`config.mk`:
```
export PLATFORM = ihp-sg13g2
export DESIGN_NAME = control_sequencer
export DESIGN_NICKNAME = d
export VERILOG_FILES = /design/src/rtl/control_pkg.sv /design/src/rtl/control_decode.sv /design/src/rtl/control_sequencer.sv
export SDC_FILE = /design/constraint.sdc
export NUM_CORES = 1
export LEC_CHECK = 0
export BUFFER_PORTS_ARGS = -buffer_cell sg13g2_buf_2
export CAP_MARGIN = 25
export CORE_MARGIN = 25
export CORE_UTILIZATION = 38
export DETAILED_ROUTE_END_ITERATION = 10
export GPL_TIMING_DRIVEN = 0
export PLACE_DENSITY = 0.8
export SLEW_MARGIN = 15
export SYNTH_ARGS = -nofsm -noshare
export SYNTH_HDL_FRONTEND = slang
export SYNTH_HIERARCHICAL = 1
export SYNTH_SLANG_ARGS = --single-unit
```
`constraint.sdc`:
```
create_clock -name Clock -period 0.9 [get_ports Clock]
set_input_delay 0.09 -clock Clock [delete_from_list [all_inputs] [get_ports Clock]]
set_output_delay 0.09 -clock Clock [all_outputs]
set_load 0.03 [all_outputs]
```
`src/rtl/control_pkg.sv`:
```
// Shared opcodes, ALU function codes, sequencer states and the control word
// exchanged between the state machine and its output decoder.
package control_pkg;

    localparam int OPW = 5;

    localparam logic [OPW-1:0] OP_LD   = 5'b00000;
    localparam logic [OPW-1:0] OP_LDI  = 5'b00001;
    localparam logic [OPW-1:0] OP_ST   = 5'b00010;
    localparam logic [OPW-1:0] OP_ADD  = 5'b00011;
    localparam logic [OPW-1:0] OP_SUB  = 5'b00100;
    localparam logic [OPW-1:0] OP_AND  = 5'b00101;
    localparam logic [OPW-1:0] OP_OR   = 5'b00110;
    localparam logic [OPW-1:0] OP_ADDI = 5'b01100;
    localparam logic [OPW-1:0] OP_BR   = 5'b10011;
    localparam logic [OPW-1:0] OP_JR   = 5'b10100;
    localparam logic [OPW-1:0] OP_IN   = 5'b10110;
    localparam logic [OPW-1:0] OP_OUT  = 5'b10111;
    localparam logic [OPW-1:0] OP_MFHI = 5'b11000;
    localparam logic [OPW-1:0] OP_MFLO = 5'b11001;
    localparam logic [OPW-1:0] OP_NOP  = 5'b11010;
    localparam logic [OPW-1:0] OP_HALT = 5'b11011;

    localparam logic [3:0] ALU_NOP = 4'd0;
    localparam logic [3:0] ALU_ADD = 4'd1;
    localparam logic [3:0] ALU_SUB = 4'd2;
    localparam logic [3:0] ALU_AND = 4'd3;
    localparam logic [3:0] ALU_OR  = 4'd4;

    // T3..T7 must stay consecutive: execute steps advance by increment.
    typedef enum logic [3:0] {
        S_RST, S_T0, S_T1, S_T2, S_T3, S_T4, S_T5, S_T6, S_T7, S_HALT
    } state_t;

    typedef struct packed {
        logic       pc_out, zhigh_out, zlow_out, mdr_out, hi_out, lo_out;
        logic       inport_out, c_out, ba_out, r_out;
        logic       mar_in, z_in, pc_in, mdr_in, ir_in, y_in, outport_in, con_in, r_in;
        logic       gra, grb, grc, inc_pc, read, write;
        logic [3:0] alu_op;
        logic       run;
    } ctrl_t;

    function automatic logic [3:0] alu_for_op(input logic [OPW-1:0] op);
        unique case (op)
            OP_SUB:  return ALU_SUB;
            OP_AND:  return ALU_AND;
            OP_OR:   return ALU_OR;
            default: return ALU_ADD;
        endcase
    endfunction

    // True when the given state is the final execute step of opcode op.
    function automatic logic is_last_step(input state_t s, input logic [OPW-1:0] op);
        unique case (s)
            S_T3:    return !(op inside {OP_ADD, OP_SUB, OP_AND, OP_OR, OP_ADDI,
                                         OP_LDI, OP_LD, OP_ST, OP_BR});
            S_T5:    return op inside {OP_ADD, OP_SUB, OP_AND, OP_OR, OP_ADDI, OP_LDI};
            S_T6:    return op == OP_BR;
            S_T7:    return 1'b1;
            default: return 1'b0;
        endcase
    endfunction

endpackage

```
`src/rtl/control_decode.sv`:
```
// Combinational decode of sequencer state and opcode into the datapath control word.
module control_decode
    import control_pkg::*;
(
    input  state_t         state,
    input  logic [OPW-1:0] opcode,
    input  logic           con_ff,
    output ctrl_t          ctrl
);

    always_comb begin
        ctrl        = '0;
        ctrl.alu_op = ALU_NOP;
        ctrl.run    = !(state inside {S_RST, S_HALT});
        unique case (state)
            S_T0: begin ctrl.pc_out = 1'b1; ctrl.mar_in = 1'b1; ctrl.inc_pc = 1'b1; ctrl.z_in = 1'b1; end
            S_T1: begin ctrl.zlow_out = 1'b1; ctrl.pc_in = 1'b1; ctrl.read = 1'b1; ctrl.mdr_in = 1'b1; end
            S_T2: begin ctrl.mdr_out = 1'b1; ctrl.ir_in = 1'b1; end
            S_T3: begin
                unique case (opcode)
                    OP_ADD, OP_SUB, OP_AND, OP_OR, OP_ADDI:
                        begin ctrl.grb = 1'b1; ctrl.r_out = 1'b1; ctrl.y_in = 1'b1; end
                    OP_LD, OP_LDI, OP_ST:
                        begin ctrl.grb = 1'b1; ctrl.ba_out = 1'b1; ctrl.y_in = 1'b1; end
                    OP_BR:   begin ctrl.gra = 1'b1; ctrl.r_out = 1'b1; ctrl.con_in = 1'b1; end
                    OP_JR:   begin ctrl.gra = 1'b1; ctrl.r_out = 1'b1; ctrl.pc_in = 1'b1; end
                    OP_IN:   begin ctrl.inport_out = 1'b1; ctrl.gra = 1'b1; ctrl.r_in = 1'b1; end
                    OP_OUT:  begin ctrl.gra = 1'b1; ctrl.r_out = 1'b1; ctrl.outport_in = 1'b1; end
                    OP_MFHI: begin ctrl.hi_out = 1'b1; ctrl.gra = 1'b1; ctrl.r_in = 1'b1; end
                    OP_MFLO: begin ctrl.lo_out = 1'b1; ctrl.gra = 1'b1; ctrl.r_in = 1'b1; end
                    default: ;
                endcase
            end
            S_T4: begin
                unique case (opcode)
                    OP_ADD, OP_SUB, OP_AND, OP_OR: begin
                        ctrl.grc = 1'b1; ctrl.r_out = 1'b1; ctrl.z_in = 1'b1;
                        ctrl.alu_op = alu_for_op(opcode);
                    end
                    OP_ADDI, OP_LDI, OP_LD, OP_ST:
                        begin ctrl.c_out = 1'b1; ctrl.z_in = 1'b1; ctrl.alu_op = ALU_ADD; end
                    OP_BR:   begin ctrl.pc_out = 1'b1; ctrl.y_in = 1'b1; end
                    default: ;
                endcase
            end
            S_T5: begin
                unique case (opcode)
                    OP_ADD, OP_SUB, OP_AND, OP_OR, OP_ADDI, OP_LDI:
                        begin ctrl.zlow_out = 1'b1; ctrl.gra = 1'b1; ctrl.r_in = 1'b1; end
                    OP_LD, OP_ST: begin ctrl.zlow_out = 1'b1; ctrl.mar_in = 1'b1; end
                    OP_BR:   begin ctrl.c_out = 1'b1; ctrl.z_in = 1'b1; ctrl.alu_op = ALU_ADD; end
                    default: ;
                endcase
            end
            S_T6: begin
                unique case (opcode)
                    OP_LD:   begin ctrl.read = 1'b1; ctrl.mdr_in = 1'b1; end
                    OP_ST:   begin ctrl.gra = 1'b1; ctrl.r_out = 1'b1; ctrl.mdr_in = 1'b1; end
                    // The only output that depends on a live input rather than state.
                    OP_BR:   begin ctrl.zlow_out = 1'b1; ctrl.pc_in = con_ff; end
                    default: ;
                endcase
            end
            S_T7: begin
                unique case (opcode)
                    OP_LD:   begin ctrl.mdr_out = 1'b1; ctrl.gra = 1'b1; ctrl.r_in = 1'b1; end
                    OP_ST:   ctrl.write = 1'b1;
                    default: ;
                endcase
            end
            default: ;
        endcase
    end

endmodule

```
`src/rtl/control_sequencer.sv`:
```
// Hardwired control unit: fetch/decode/execute state machine with Stop/HALT handling.
module control_sequencer
    import control_pkg::*;
(
    input  logic        Clock,
    input  logic        Clear,
    input  logic [31:0] IR,
    input  logic        CON_FF,
    input  logic        Stop,
    output logic        PCout, Zhighout, Zlowout, MDRout, HIout, LOout,
    output logic        InPortout, Cout, BAout, Rout,
    output logic        MARin, Zin, PCin, MDRin, IRin, Yin, OutPortin, CONin, Rin,
    output logic        Gra, Grb, Grc, IncPC, Read, Write,
    output logic [3:0]  ALUop,
    output logic        Run
);

    state_t         state_reg, state_next;
    ctrl_t          ctrl;
    logic [OPW-1:0] opcode;
    logic           unused_ir_fields;

    assign opcode           = IR[31:27];
    assign unused_ir_fields = ^IR[26:0];

    always_ff @(posedge Clock or negedge Clear) begin
        if (!Clear) state_reg <= S_RST;
        else        state_reg <= state_next;
    end

    always_comb begin
        state_next = state_reg;
        unique case (state_reg)
            S_RST:  state_next = S_T0;
            S_T0:   state_next = S_T1;
            S_T1:   state_next = S_T2;
            S_T2:   state_next = S_T3;
            S_HALT: state_next = S_HALT;
            default: begin
                if (state_reg == S_T3 && opcode == OP_HALT)
                    state_next = S_HALT;
                else if (is_last_step(state_reg, opcode))
                    state_next = Stop ? S_HALT : S_T0;
                else
                    state_next = state_t'(state_reg + 4'd1);
            end
        endcase
    end

    control_decode u_decode (
        .state  (state_reg),
        .opcode (opcode),
        .con_ff (CON_FF),
        .ctrl   (ctrl)
    );

    assign PCout     = ctrl.pc_out;
    assign Zhighout  = ctrl.zhigh_out;
    assign Zlowout   = ctrl.zlow_out;
    assign MDRout    = ctrl.mdr_out;
    assign HIout     = ctrl.hi_out;
    assign LOout     = ctrl.lo_out;
    assign InPortout = ctrl.inport_out;
    assign Cout      = ctrl.c_out;
    assign BAout     = ctrl.ba_out;
    assign Rout      = ctrl.r_out;
    assign MARin     = ctrl.mar_in;
    assign Zin       = ctrl.z_in;
    assign PCin      = ctrl.pc_in;
    assign MDRin     = ctrl.mdr_in;
    assign IRin      = ctrl.ir_in;
    assign Yin       = ctrl.y_in;
    assign OutPortin = ctrl.outport_in;
    assign CONin     = ctrl.con_in;
    assign Rin       = ctrl.r_in;
    assign Gra       = ctrl.gra;
    assign Grb       = ctrl.grb;
    assign Grc       = ctrl.grc;
    assign IncPC     = ctrl.inc_pc;
    assign Read      = ctrl.read;
    assign Write     = ctrl.write;
    assign ALUop     = ctrl.alu_op;
    assign Run       = ctrl.run;

endmodule

```
* After elaboration in Yosys (flattened, before gate mapping) *
Index checks and enable logic that the tools add are counted.

cells by class
  equal/unequal tests = 23
  reduce and logical (&&, ||, !) cells = 18
  $add $sub $neg = 1
  mux-type cells = 51

operators with widths
  operator            number
  $eq 5x5->1 const B  7
  $mux 1              26
  $pmux 4 s5          1
  $eq 4x3->1 const B  4
  $pmux 4 s2          2
  $reduce_or 8->1     2
  $eq 5x3->1 const B  3
  $pmux 1 s3          5
  $pmux 1 s2          7
  $mux 4              3
  $reduce_or 6->1     2
  $eq 5x2->1 const B  2
  $pmux 3 s3          1
  $reduce_bool 9->1   1
  $eq 4x2->1 const B  2
  $eq 4x4->1 const B  2
  $pmux 1 s4          2
  $reduce_or 4->1     2
  $mux 2              3
  $reduce_bool 6->1   1
  $reduce_or 3->1     2
  $eq 5x1->1 const B  1
  $eq 5x4->1 const B  1
  $logic_not 5->1     1
  9 further kinds     10

word-level totals
  flip-flop bits (word level) = 4
  output and inout port bits = 30
  input bits = 36
  word-level logic and storage cells = 94

* Logic depth before layout (Yosys ltp) *
Gate-level depths: netlist of run 1.

  word-level depth = 9
  mapped depth = 5
  gate-level depth less buffers = 5

* Modules after synthesis *
The synthesis of run 1 kept the hierarchy.

by module, submodules not included
  module             area each (µm²)  seq. area each (µm²)  instances  cells each
  control_decode     1,139.4          0.0                   1          112
  control_sequencer  562.4            196.0                 1          41

* Least setup slack after synthesis of run 1 *
OpenSTA, ideal clock, no wires.

  path kind = reg2out
  start = register state_reg[0]
  end = output MARin
  required time = 810 ps
  buffers on the path = 1
  data arrival time = 1,084 ps
  stages on the path, launching flop included = 5
  setup slack = -274 ps
  cell sequence = dfrbpq_1 -> buf_8 -> nand2b_1 -> nor3_1 -> a21o_1

between the ends
  longest elaborated chain between the ends = 2
  elaborated cells on any way between the ends = 3
  classes of those cells = 2 x eq/ne; 1 x mux

RTL lines
  element                                          line                     source
  start, declared                                  control_sequencer.sv:18  state_t state_reg, state_next;
  start signal, assigned                           control_sequencer.sv:28  else state_reg <= state_next;
  $eq 4x3->1 / $eq 4x1->1 (equally long branches)  control_decode.sv:15     unique case (state)
  $pmux 1 s2 *                                     control_decode.sv:15
  end, declared                                    control_sequencer.sv:12  output logic MARin, Zin, PCin, MDRin, IRin, Yin, OutPortin, CONin, Rin,

Every way passes the cells marked *; elsewhere a longest branch is shown, timed or not.

* Worst setup path in the final report of run 1 *
  start = register state_reg[2]
  end = output Zin

between the ends
  longest elaborated chain between the ends = 2
  elaborated cells on any way between the ends = 4
  classes of those cells = 3 x eq/ne; 1 x mux

RTL lines
  element                                          line
  $eq 4x3->1 / $eq 4x1->1 (equally long branches)  control_decode.sv:15
  $pmux 1 s3 *                                     control_decode.sv:15
  end, declared                                    control_sequencer.sv:12

Marks and branches as above.

==> results of run 1 <==
## worst reg2reg max path, stage delays in order, from the launching register on
cell      delay, ns
dfrbpq_2       0.19
buf_8          0.08
buf_8          0.07
nand3b_1       0.12
nor4_2         0.16
a21o_1         0.11
a221oi_1       0.04
buf_2          0.11
buf_1          0.07
a22oi_1        0.10
## power groups by stage
stage                     Clock (W)  Sequential (W)  Combinational [W]
after floorplan                   0        0.000505           0.000968
after global placement            0        0.000550            0.00123
after detailed placement          0        0.000418            0.00145
after CTS                  0.000106        0.000426            0.00216
after global routing       0.000127        0.000448            0.00269
final                      0.000111        0.000441            0.00254
## layout by cell type (no fill, tap or decap), drive strengths merged
cell type / count
tielo: 2
or4: 1
nor2: 14
nand2b: 14
nor2b: 5
and4: 1
and2: 3
o21ai: 12
inv: 14
a221oi: 1
dfrbpq: 4
and3: 1
or2: 6
nand3b: 4
nand2: 9
a21oi: 9
nor4: 9
nand4: 6
xnor2: 3
or3: 1
nand3: 8
a22oi: 3
buf: 100
nor3: 9
a21o: 5
mux2: 1
## stage by stage
stage	instances	utilization, %	setup WS [ns]	total power [W]	setup TNS [ns]
after floorplan	154	-	-0.09690	0.001474	-0.6916
after global placement	190	49.45	-0.2606	0.001784	-3.756
after detailed placement	203	51.66	-0.5308	0.001863	-11.88
after CTS	233	67.69	-0.3617	0.002693	-8.009
after global routing	245	73.70	-0.4880	0.003266	-11.25
final	245	73.70	-0.4114	0.003089	-9.079
## path summary, 6_finish.rpt
| path | start | to | slack [ns] | cells after the start |
|---|---|---|---|---|
| min in group Clock | Stop | state_reg[3] | 0.22 | 3 |
| worst min-delay path | Clear | state_reg[3] | 0.15 | 1 |
| worst max register to register | state_reg[2] | state_reg[0] | -0.30 | 9 |
| worst min register to register | state_reg[0] | state_reg[0] | 0.48 | 2 |
| worst max-delay path | state_reg[2] | Zin | -0.41 | 9 |
| max in group asynchronous | Clear | state_reg[1] | 0.72 | 1 |
## cell families (layout without fill, tap and decap cells)
group,after synthesis,count (layout),share of synthesized area (%)
compound gates,30,30,17.69
xor+xnor,3,3,2.559
buf+inv,23,114,15.46
flops,4,4,11.51
mux,1,1,1.066
other cells,1,2,0.4265
simple gates,91,91,51.28
## timing repair
action,4_1_cts,5_1_grt
gates resized for setup,66,32
setup buffers,30,14
pin swaps,22,17
setup endpoints to repair,32,32
## layer usage
layer	vias up	part of all wire (%)	wire, µm	global-route usage (%)
Metal1	726	-	-	-
Metal2	706	53	3586	16.48
Metal3	116	37	2508	7.433
Metal4	0	10	686	0.1354
Metal5	-	0	0	0
## final cells by class
| type | count | area share [%] |
|---|---|---|
| plain buffers | 9 | 7.345 |
| clock buffers | 3 | 0.8676 |
| flip-flops and latches | 4 | 6.478 |
| multi-input cells | 125 | 45.17 |
| tie cells | 2 | 0.4627 |
| repair buffers | 88 | 36.73 |
| inverters | 14 | 2.950 |
==> reports/summary.txt, run 1 <==
switching pwr -> 0.001276 W
Slew Viols, Final -> 0
Critical Path Sink Type -> output port
core area -> 0.004257 mm²
Gate power share -> 82.1%
synth top area cells -> dfrbpq_1, buf_8, nand2b_1
Clk pwr share -> 3.6%
fmax -> 762.6 MHz
n_taps -> 0
GR Overflow Total -> 0
final hold vios -> 0
Setup CP Type -> reg -> out
Slew @ Worst Pin -> 0.2100 ns
CTS tree -> built
DR vias -> 1548
Avg WL per Cell -> 27.68 µm
Largest delay share family, worst path -> simple AND/OR/NAND/NOR gates
die area -> 0.01367 mm²
crit path buf inv count -> 5
Routed Antenna Nets -> 0
gpl congestion -> 0.5057
fin crit share -> 145.7%
Min Hold Slack -> 0.1509 ns
max_cap viols -> 0
min cycle time layout -> 1.311 ns
Avg Inst Size Synth -> 11.12 µm²
max reg flops -> 4
most frequent cell on the critical path -> buf_16
clock insertion delay at the later pin of the skew report -> 0.14 ns
Synth area leader -> dfrbpq_1
final setup margin -> -0.4114 ns
I/O Pins -> 66
status -> complete, but fails checks
share of post-route cells with drive strength above 1 -> 46.53%
vias in the first global route -> 1386
DP Area -> 0.002199 mm²
DIE WIDTH -> 116.9 µm
top_reg_cell synth -> dfrbpq_1
skew final -> 0.007186 ns
Clock Sinks -> 4
Die Y -> 116.9 µm
Port Buf Inserts -> 36
VDD IR max -> 11.49 mV
global-route wire length before repair -> 9136 µm
CP arrival -> 1.22 ns
register area share after synthesis -> 11.51%
CP max FO -> 4
failing checks -> setup timing
nets@finish -> 283
Hold-fix buffers, CTS -> 0
Netlist cell types -> 34
worst-path cell chain -> buf_8, buf_16, buf_16, buf_1, nand2b_2, nor2_2, nand3_1, nand4_1, buf_2
post-synth top area share -> 11.51%
Clock transition at path regs -> 0.04 ns
Cell Pwr Density -> 984.8 mW/mm²
Final setup viols -> 32
pins over their fanout limit -> 0
register bit count reported by yosys -> 4
Pint -> 0.001814 W
Worst path slowest cell -> dfrbpq_2
Max-slew headroom -> 91.62%
Rows -> 17
fin area -> 0.003137 mm²
most common cell in the netlist -> inv_1
# fillers -> 178
worst hold path class -> in -> async
vias per cell -> 6.318
Starting Density -> 39.98%
H-tree levels -> 1
RSZ-0062 raised after global routing -> true
Seq pwr share -> 14.3%
Worst EP required -> 0.81 ns
Sw Ratio -> 41.29%
initial antenna violation count -> 0
Pleak -> 109.9 nW
DPL Wire Length -> 3832 µm
Longest Clk Path Bufs -> 2
# diodes -> 0
drt drc -> 0
root buffer cell -> buf_2
Synth top cells by count -> inv_1, nand2b_1, nor2_1
crit-path max cell delay -> 0.19 ns
First-pass DRT Iterations -> 4
CP Launch Type -> register
area grow syn2layout -> 84.33%
GR Util All Layers -> 5.731%
synthesized instance count -> 153
cts bufs inserted -> 3
Ys Warns -> 4
Reg area -> 203.2 µm²
1st-iter DRT viols -> 118
Mapped Area -> 0.001702 mm²
final WL -> 6781 µm
Multi-input gate area -> 0.001417 mm²
largest net degree at the start of global routing -> 9
Note: power is estimated with default switching activity, not from simulation.
==> run 2: changes to the inputs <==
--- a/config.mk
+++ b/config.mk
@@ -9,6 +9,7 @@
 export CAP_MARGIN = 25
 export CORE_MARGIN = 25
 export CORE_UTILIZATION = 38
+export CTS_BUF_LIST = sg13g2_buf_16
 export DETAILED_ROUTE_END_ITERATION = 10
 export GPL_TIMING_DRIVEN = 0
 export PLACE_DENSITY = 0.8
==> reports/summary.txt, run 2 (synthesis gave the netlist of run 1 again) <==
min cycle time layout -> 1.330 ns
Pleak -> 108.0 nW
initial antenna violation count -> 0
max_cap viols -> 0
FF-to-FF End -> state_reg[0]
Longest Clk Path Bufs -> 2
worst-path cell chain -> buf_8, buf_16, buf_16, buf_1, nand2b_2, nor3_1, a22oi_1, nand3_1, buf_2
Slew @ Worst Pin -> 0.2189 ns
Multi-input gate area -> 0.001432 mm²
Worst path slowest cell -> dfrbpq_2
CP arrival -> 1.24 ns
1st-iter DRT viols -> 148
Avg WL per Cell -> 28.89 µm
Clock Sinks -> 4
root buffer cell -> buf_16
Reg area -> 203.2 µm²
final WL -> 6991 µm
I/O Pins -> 66
final setup margin -> -0.4304 ns
Final setup viols -> 32
# diodes -> 0
Sw Ratio -> 38.47%
Final Non-Filler Cells -> 242
switching pwr -> 0.001335 W
Port Buf Inserts -> 36
commonest cells after routing, fill and taps aside -> buf_2, buf_1, buf_8, o21ai_1
fmax -> 751.6 MHz
die area -> 0.01367 mm²
Metal2 wire length -> 3472 µm
Critical Path Sink Type -> output port
# fillers -> 172
gpl congestion -> 0.5057
overall power -> 0.003471 W
RSZ-0062 raised after global routing -> true
Clk pwr share -> 16.6%
DR vias -> 1577
drt drc -> 0
failing checks -> setup timing
n_taps -> 0
Slew Viols, Final -> 0
Clock transition at path regs -> 0.02 ns
pins over their fanout limit -> 0
H-tree levels -> 1
GR Util All Layers -> 6.055%
First-pass DRT Iterations -> 4
routed wl Metal4 -> 968 µm
CP Launch Type -> register
core area -> 0.004257 mm²
reg2reg start -> state_reg[2]
most frequent cell on the critical path -> buf_16
VDD IR max -> 11.72 mV
Cell Pwr Density -> 1081 mW/mm²
Reg2Reg Depth -> 10
commonest non-fill, non-tap cell in the layout -> buf_2
GR Overflow Total -> 0
Starting Density -> 39.98%
max reg flops -> 4
largest net degree at the start of global routing -> 9
CP max FO -> 4
nets@finish -> 280
DPL Wire Length -> 3832 µm
cts bufs inserted -> 3
crit-path max cell delay -> 0.19 ns
worst reg2reg setup slack -> -0.32 ns
Metal3 wire len -> 2550 µm
status -> complete, but fails checks
Pint -> 0.002135 W
Setup CP Type -> reg -> out
area grow syn2layout -> 88.70%
Rows -> 17
fin crit share -> 147.8%
clock insertion delay at the later pin of the skew report -> 0.12 ns
vias per cell -> 6.517
final hold vios -> 0
global-route wire length before repair -> 9511 µm
Setup TNS -> -8.314 ns
Routed Antenna Nets -> 0
CTS tree -> built
Seq pwr share -> 12.8%
Worst EP required -> 0.81 ns
Die Y -> 116.9 µm
Max-slew headroom -> 91.27%
worst hold path class -> in -> async
share of post-route cells with drive strength above 1 -> 47.52%
DIE WIDTH -> 116.9 µm
skew final -> 0.0004419 ns
Gate power share -> 70.6%
# placed instances -> 203
vias in the first global route -> 1417
-- run 2: cell count changes in the layout (fill, tap and decap cells not counted), moves of 2 or more --
cell,before,now
inv_2,2,4
buf_16,6,8
buf_2,36,30
buf_8,19,21
-- run 2: worst max-delay path by stage --
stage / end / startpoint / slack [ns]
after floorplan: HIout / state_reg[0] / -0.1
after global placement: PCin / state_reg[0] / -0.26
after detailed placement: Gra / state_reg[2] / -0.53
after CTS: Zlowout / state_reg[2] / -0.34
after global routing: Rout / state_reg[2] / -0.47
final: Rout / state_reg[2] / -0.43
-- run 2: metrics by stage --
stage	setup slack [ns]	cell area, µm²	util (%)	hold slack [ns]
6_report	-0.4304	3211	75.45	0.1734
2_1_floorplan	-0.09690	1778	-	0.1871
4_1_cts	-0.3421	2999	70.46	0.1658
3_5_place_dp	-0.5308	2199	51.66	0.2868
5_1_grt	-0.4739	3211	75.45	0.1732
3_3_place_gp	-0.2606	2105	49.45	0.2867
-- run 2: final cells by class --
type | instances | area share (%)
clock buffers | 3 | 4.237
multi-input cells | 125 | 44.58
plain buffers | 9 | 7.175
tie cells | 2 | 0.4520
repair buffers | 85 | 34.63
inverters | 14 | 2.599
flip-flops and latches | 4 | 6.328
-- run 2: critical path, delay by kind of cell (launching register included) --
family                 cells  cell delay, ns
flip-flops                 1            0.19
buffers and inverters      5            0.41
AO/OA/AOI/OAI              1            0.16
AND/OR/NAND/NOR            3            0.37
-- run 2: power by group through the flow --
stage               sequential, W  combinational, W  clock (W)
floorplan                0.000505          0.000968          0
global placement         0.000550           0.00123          0
detailed placement       0.000418           0.00145          0
CTS                      0.000426           0.00217   0.000576
global route             0.000450           0.00258   0.000595
finish                   0.000444           0.00245   0.000575
-- run 2: routing by layer --
| layer | track usage (%) | vias up | share of wire [%] |
|---|---|---|---|
| Metal1 | - | 713 | - |
| Metal4 | 0.4399 | 0 | 14 |
| Metal3 | 8.003 | 140 | 36 |
| Metal5 | 0 | - | 0 |
| Metal2 | 16.92 | 724 | 50 |
-- run 2: timing repair --
item	in CTS	in global routing
hold endpoints to repair	0	0
hold buffers	0	0
resized for setup	69	32
setup buffers	29	13
setup endpoints to repair	32	32
pin swaps	24	20
==> run 3: changes to the inputs <==
--- a/config.mk
+++ b/config.mk
@@ -7,12 +7,14 @@
 export LEC_CHECK = 0
 export BUFFER_PORTS_ARGS = -buffer_cell sg13g2_buf_2
 export CAP_MARGIN = 25
+export CELL_PAD_IN_SITES_DETAIL_PLACEMENT = 1
+export CELL_PAD_IN_SITES_GLOBAL_PLACEMENT = 1
 export CORE_MARGIN = 25
-export CORE_UTILIZATION = 38
+export CORE_UTILIZATION = 29
 export CTS_BUF_LIST = sg13g2_buf_16
 export DETAILED_ROUTE_END_ITERATION = 10
 export GPL_TIMING_DRIVEN = 0
-export PLACE_DENSITY = 0.8
+export PLACE_DENSITY = 0.88
 export SLEW_MARGIN = 15
 export SYNTH_ARGS = -nofsm -noshare
 export SYNTH_HDL_FRONTEND = slang
==> constraint.sdc (replaced) <==
create_clock -name Clock -period 0.9 [get_ports Clock]
set_input_delay 0.09 -clock Clock [delete_from_list [all_inputs] [get_ports Clock]]
set_output_delay 0.09 -clock Clock [all_outputs]
set_load 0.02 [all_outputs]
==> reports/summary.txt, run 3 (synthesis gave the netlist of run 1 again) <==
share of post-route cells with drive strength above 1 -> 45.85%
Final setup viols -> 32
clock insertion delay at the later pin of the skew report -> 0.11 ns
status -> complete, but fails checks
Post-Place Worst Slack -> -0.5002 ns
Longest Clk Path Bufs -> 2
Gate power share -> 72.3%
worst hold path class -> in -> async
crit path buf inv count -> 4
fmax -> 798.4 MHz
Port Buf Inserts -> 36
Avg WL per Cell -> 30.28 µm
# diodes -> 0
skew final -> 0.00008109 ns
vias per cell -> 6.241
Routed Antenna Nets -> 0
Die Y -> 126.6 µm
global-route wire length before repair -> 10300 µm
Cell Pwr Density -> 1053 mW/mm²
final hold vios -> 0
H-tree levels -> 1
largest net degree at the start of global routing -> 9
DIE WIDTH -> 126.6 µm
Worst EP required -> 0.81 ns
cts bufs inserted -> 3
Reg area -> 203.2 µm²
drt drc -> 0
failing checks -> setup timing
worst reg2reg setup slack -> -0.32 ns
CP Depth -> 8
crit-path max cell delay -> 0.19 ns
max reg flops -> 4
Critical Path Sink Type -> output port
Seq pwr share -> 12.2%
Slew Viols, Final -> 0
worst setup path start -> state_reg[2]
Slew @ Worst Pin -> 0.2815 ns
gpl congestion -> 0.5114
Pint -> 0.002305 W
Min Hold Slack -> 0.1786 ns
Rows -> 19
I/O Pins -> 66
# fillers -> 392
pins over their fanout limit -> 0
nets@finish -> 291
reg2reg start -> state_reg[2]
Clk pwr share -> 15.6%
max_cap viols -> 0
RSZ-0062 raised after global routing -> true
Worst path slowest cell -> dfrbpq_2
CP max FO -> 4
Largest delay share family, worst path -> simple AND/OR/NAND/NOR gates
GR Util All Layers -> 5.612%
end of the critical path -> Gra
final WL -> 7661 µm
1st-iter DRT viols -> 88
switching pwr -> 0.001342 W
CP arrival -> 1.16 ns
initial antenna violation count -> 0
Hold-fix buffers, CTS -> 0
Sw Ratio -> 36.81%
area grow syn2layout -> 103.4%
commonest non-fill, non-tap cell in the layout -> buf_1
n_taps -> 0
Setup CP Type -> reg -> out
DR vias -> 1579
worst-path cell chain -> buf_8, buf_16, buf_16, nand3b_1, nor2_2, nand4_1, nand4_1, buf_2
First-pass DRT Iterations -> 4
Clock Sinks -> 4
Reg2Reg Depth -> 8
commonest cells after routing, fill and taps aside -> buf_1, buf_2, buf_8, buf_16, o21ai_1
Pleak -> 132.3 nW
final setup margin -> -0.3526 ns
Clock transition at path regs -> 0.02 ns
Multi-input gate area -> 0.001450 mm²
CP Launch Type -> register
Starting Density -> 31.25%
min cycle time layout -> 1.253 ns
routed wl Metal4 -> 362 µm
Max-slew headroom -> 88.77%
GR Overflow Total -> 0
DPL Wire Length -> 4388 µm
die area -> 0.01603 mm²
Metal2 wire length -> 4129 µm
FF-to-FF End -> state_reg[0]
core area -> 0.005447 mm²
CTS tree -> built
Final Core Density -> 63.56%
Metal3 wire len -> 3170 µm
root buffer cell -> buf_16
fin crit share -> 139.2%
vias in the first global route -> 1535
overall power -> 0.003647 W
VDD IR max -> 10.19 mV
==> run 3: changes by cell type in the layout (fill, tap and decap cells not counted), moves of 3 or more <==
cell | previous run | this run
buf_16 | 8 | 13
buf_1 | 28 | 38
inv_2 | 4 | 1
buf_4 | 10 | 2
buf_2 | 30 | 34
==> run 3: worst min-delay path by stage <==
| stage | from | end | slack (ns) | cells past startpoint |
|---|---|---|---|---|
| final | Clear | state_reg[0] | 0.18 | 1 |
| after global routing | Clear | state_reg[1] | 0.18 | 1 |
| after CTS | Clear | state_reg[3] | 0.17 | 1 |
| after detailed placement | Clear | state_reg[3] | 0.29 | 1 |
| after global placement | Clear | state_reg[0] | 0.29 | 1 |
| after floorplan | Clear | state_reg[0] | 0.19 | 0 |
==> run 3: worst register-to-register path, stage delays in order (launching register included) <==
cell and delay (ns):
dfrbpq_2 0.19, buf_8 0.08, buf_1 0.10, buf_8 0.10
nand2b_1 0.12, nor4_2 0.13, a221oi_1 0.18, buf_1 0.12
a22oi_1 0.08
==> run 3: power by group through the flow <==
stage / Sequential, W / Combinational (W) / Clock, W
floorplan: 0.000505 / 0.000892 / 0
global placement: 0.000552 / 0.00117 / 0
detailed placement: 0.000427 / 0.00140 / 0
CTS: 0.000439 / 0.00197 / 0.000573
global route: 0.000450 / 0.00279 / 0.000585
finish: 0.000444 / 0.00264 / 0.000568
==> run 3: cell type report <==
type | instances | area share, %
Buffer | 9 | 7.075
Sequential cell | 4 | 5.870
Timing Repair Buffer | 96 | 38.05
Clock buffer | 3 | 3.931
Inverter | 14 | 2.778
Multi-Input combinational cell | 125 | 41.88
Tie cell | 2 | 0.4193
==> run 3: metrics by stage <==
stage	instance area, µm²	TNS (ns)	cells
3_3_place_gp	2090	-3.780	190
3_5_place_dp	2185	-10.39	203
4_1_cts	2903	-6.543	231
6_report	3462	-7.591	253
5_1_grt	3462	-9.487	253
2_1_floorplan	1764	-0.2382	154
==> run 3: timing repair <==
| action | 4_1_cts | 5_1_grt |
|---|---|---|
| setup buffers | 25 | 23 |
| cloned | 0 | 0 |
| setup endpoints to repair | 32 | 32 |
| pin swaps | 25 | 23 |
| endpoints found under the hold margin | 0 | 0 |
| gates resized for setup | 57 | 44 |
==> run 3: metal layers <==
layer   vias to the layer above  track usage [%]  share of wire (%)
Metal4                        0           0.2332                4.7
Metal3                       72            8.192                 41
Metal2                      772            14.84                 54
Metal1                      735                -                  -
Metal5                        -                0                  0
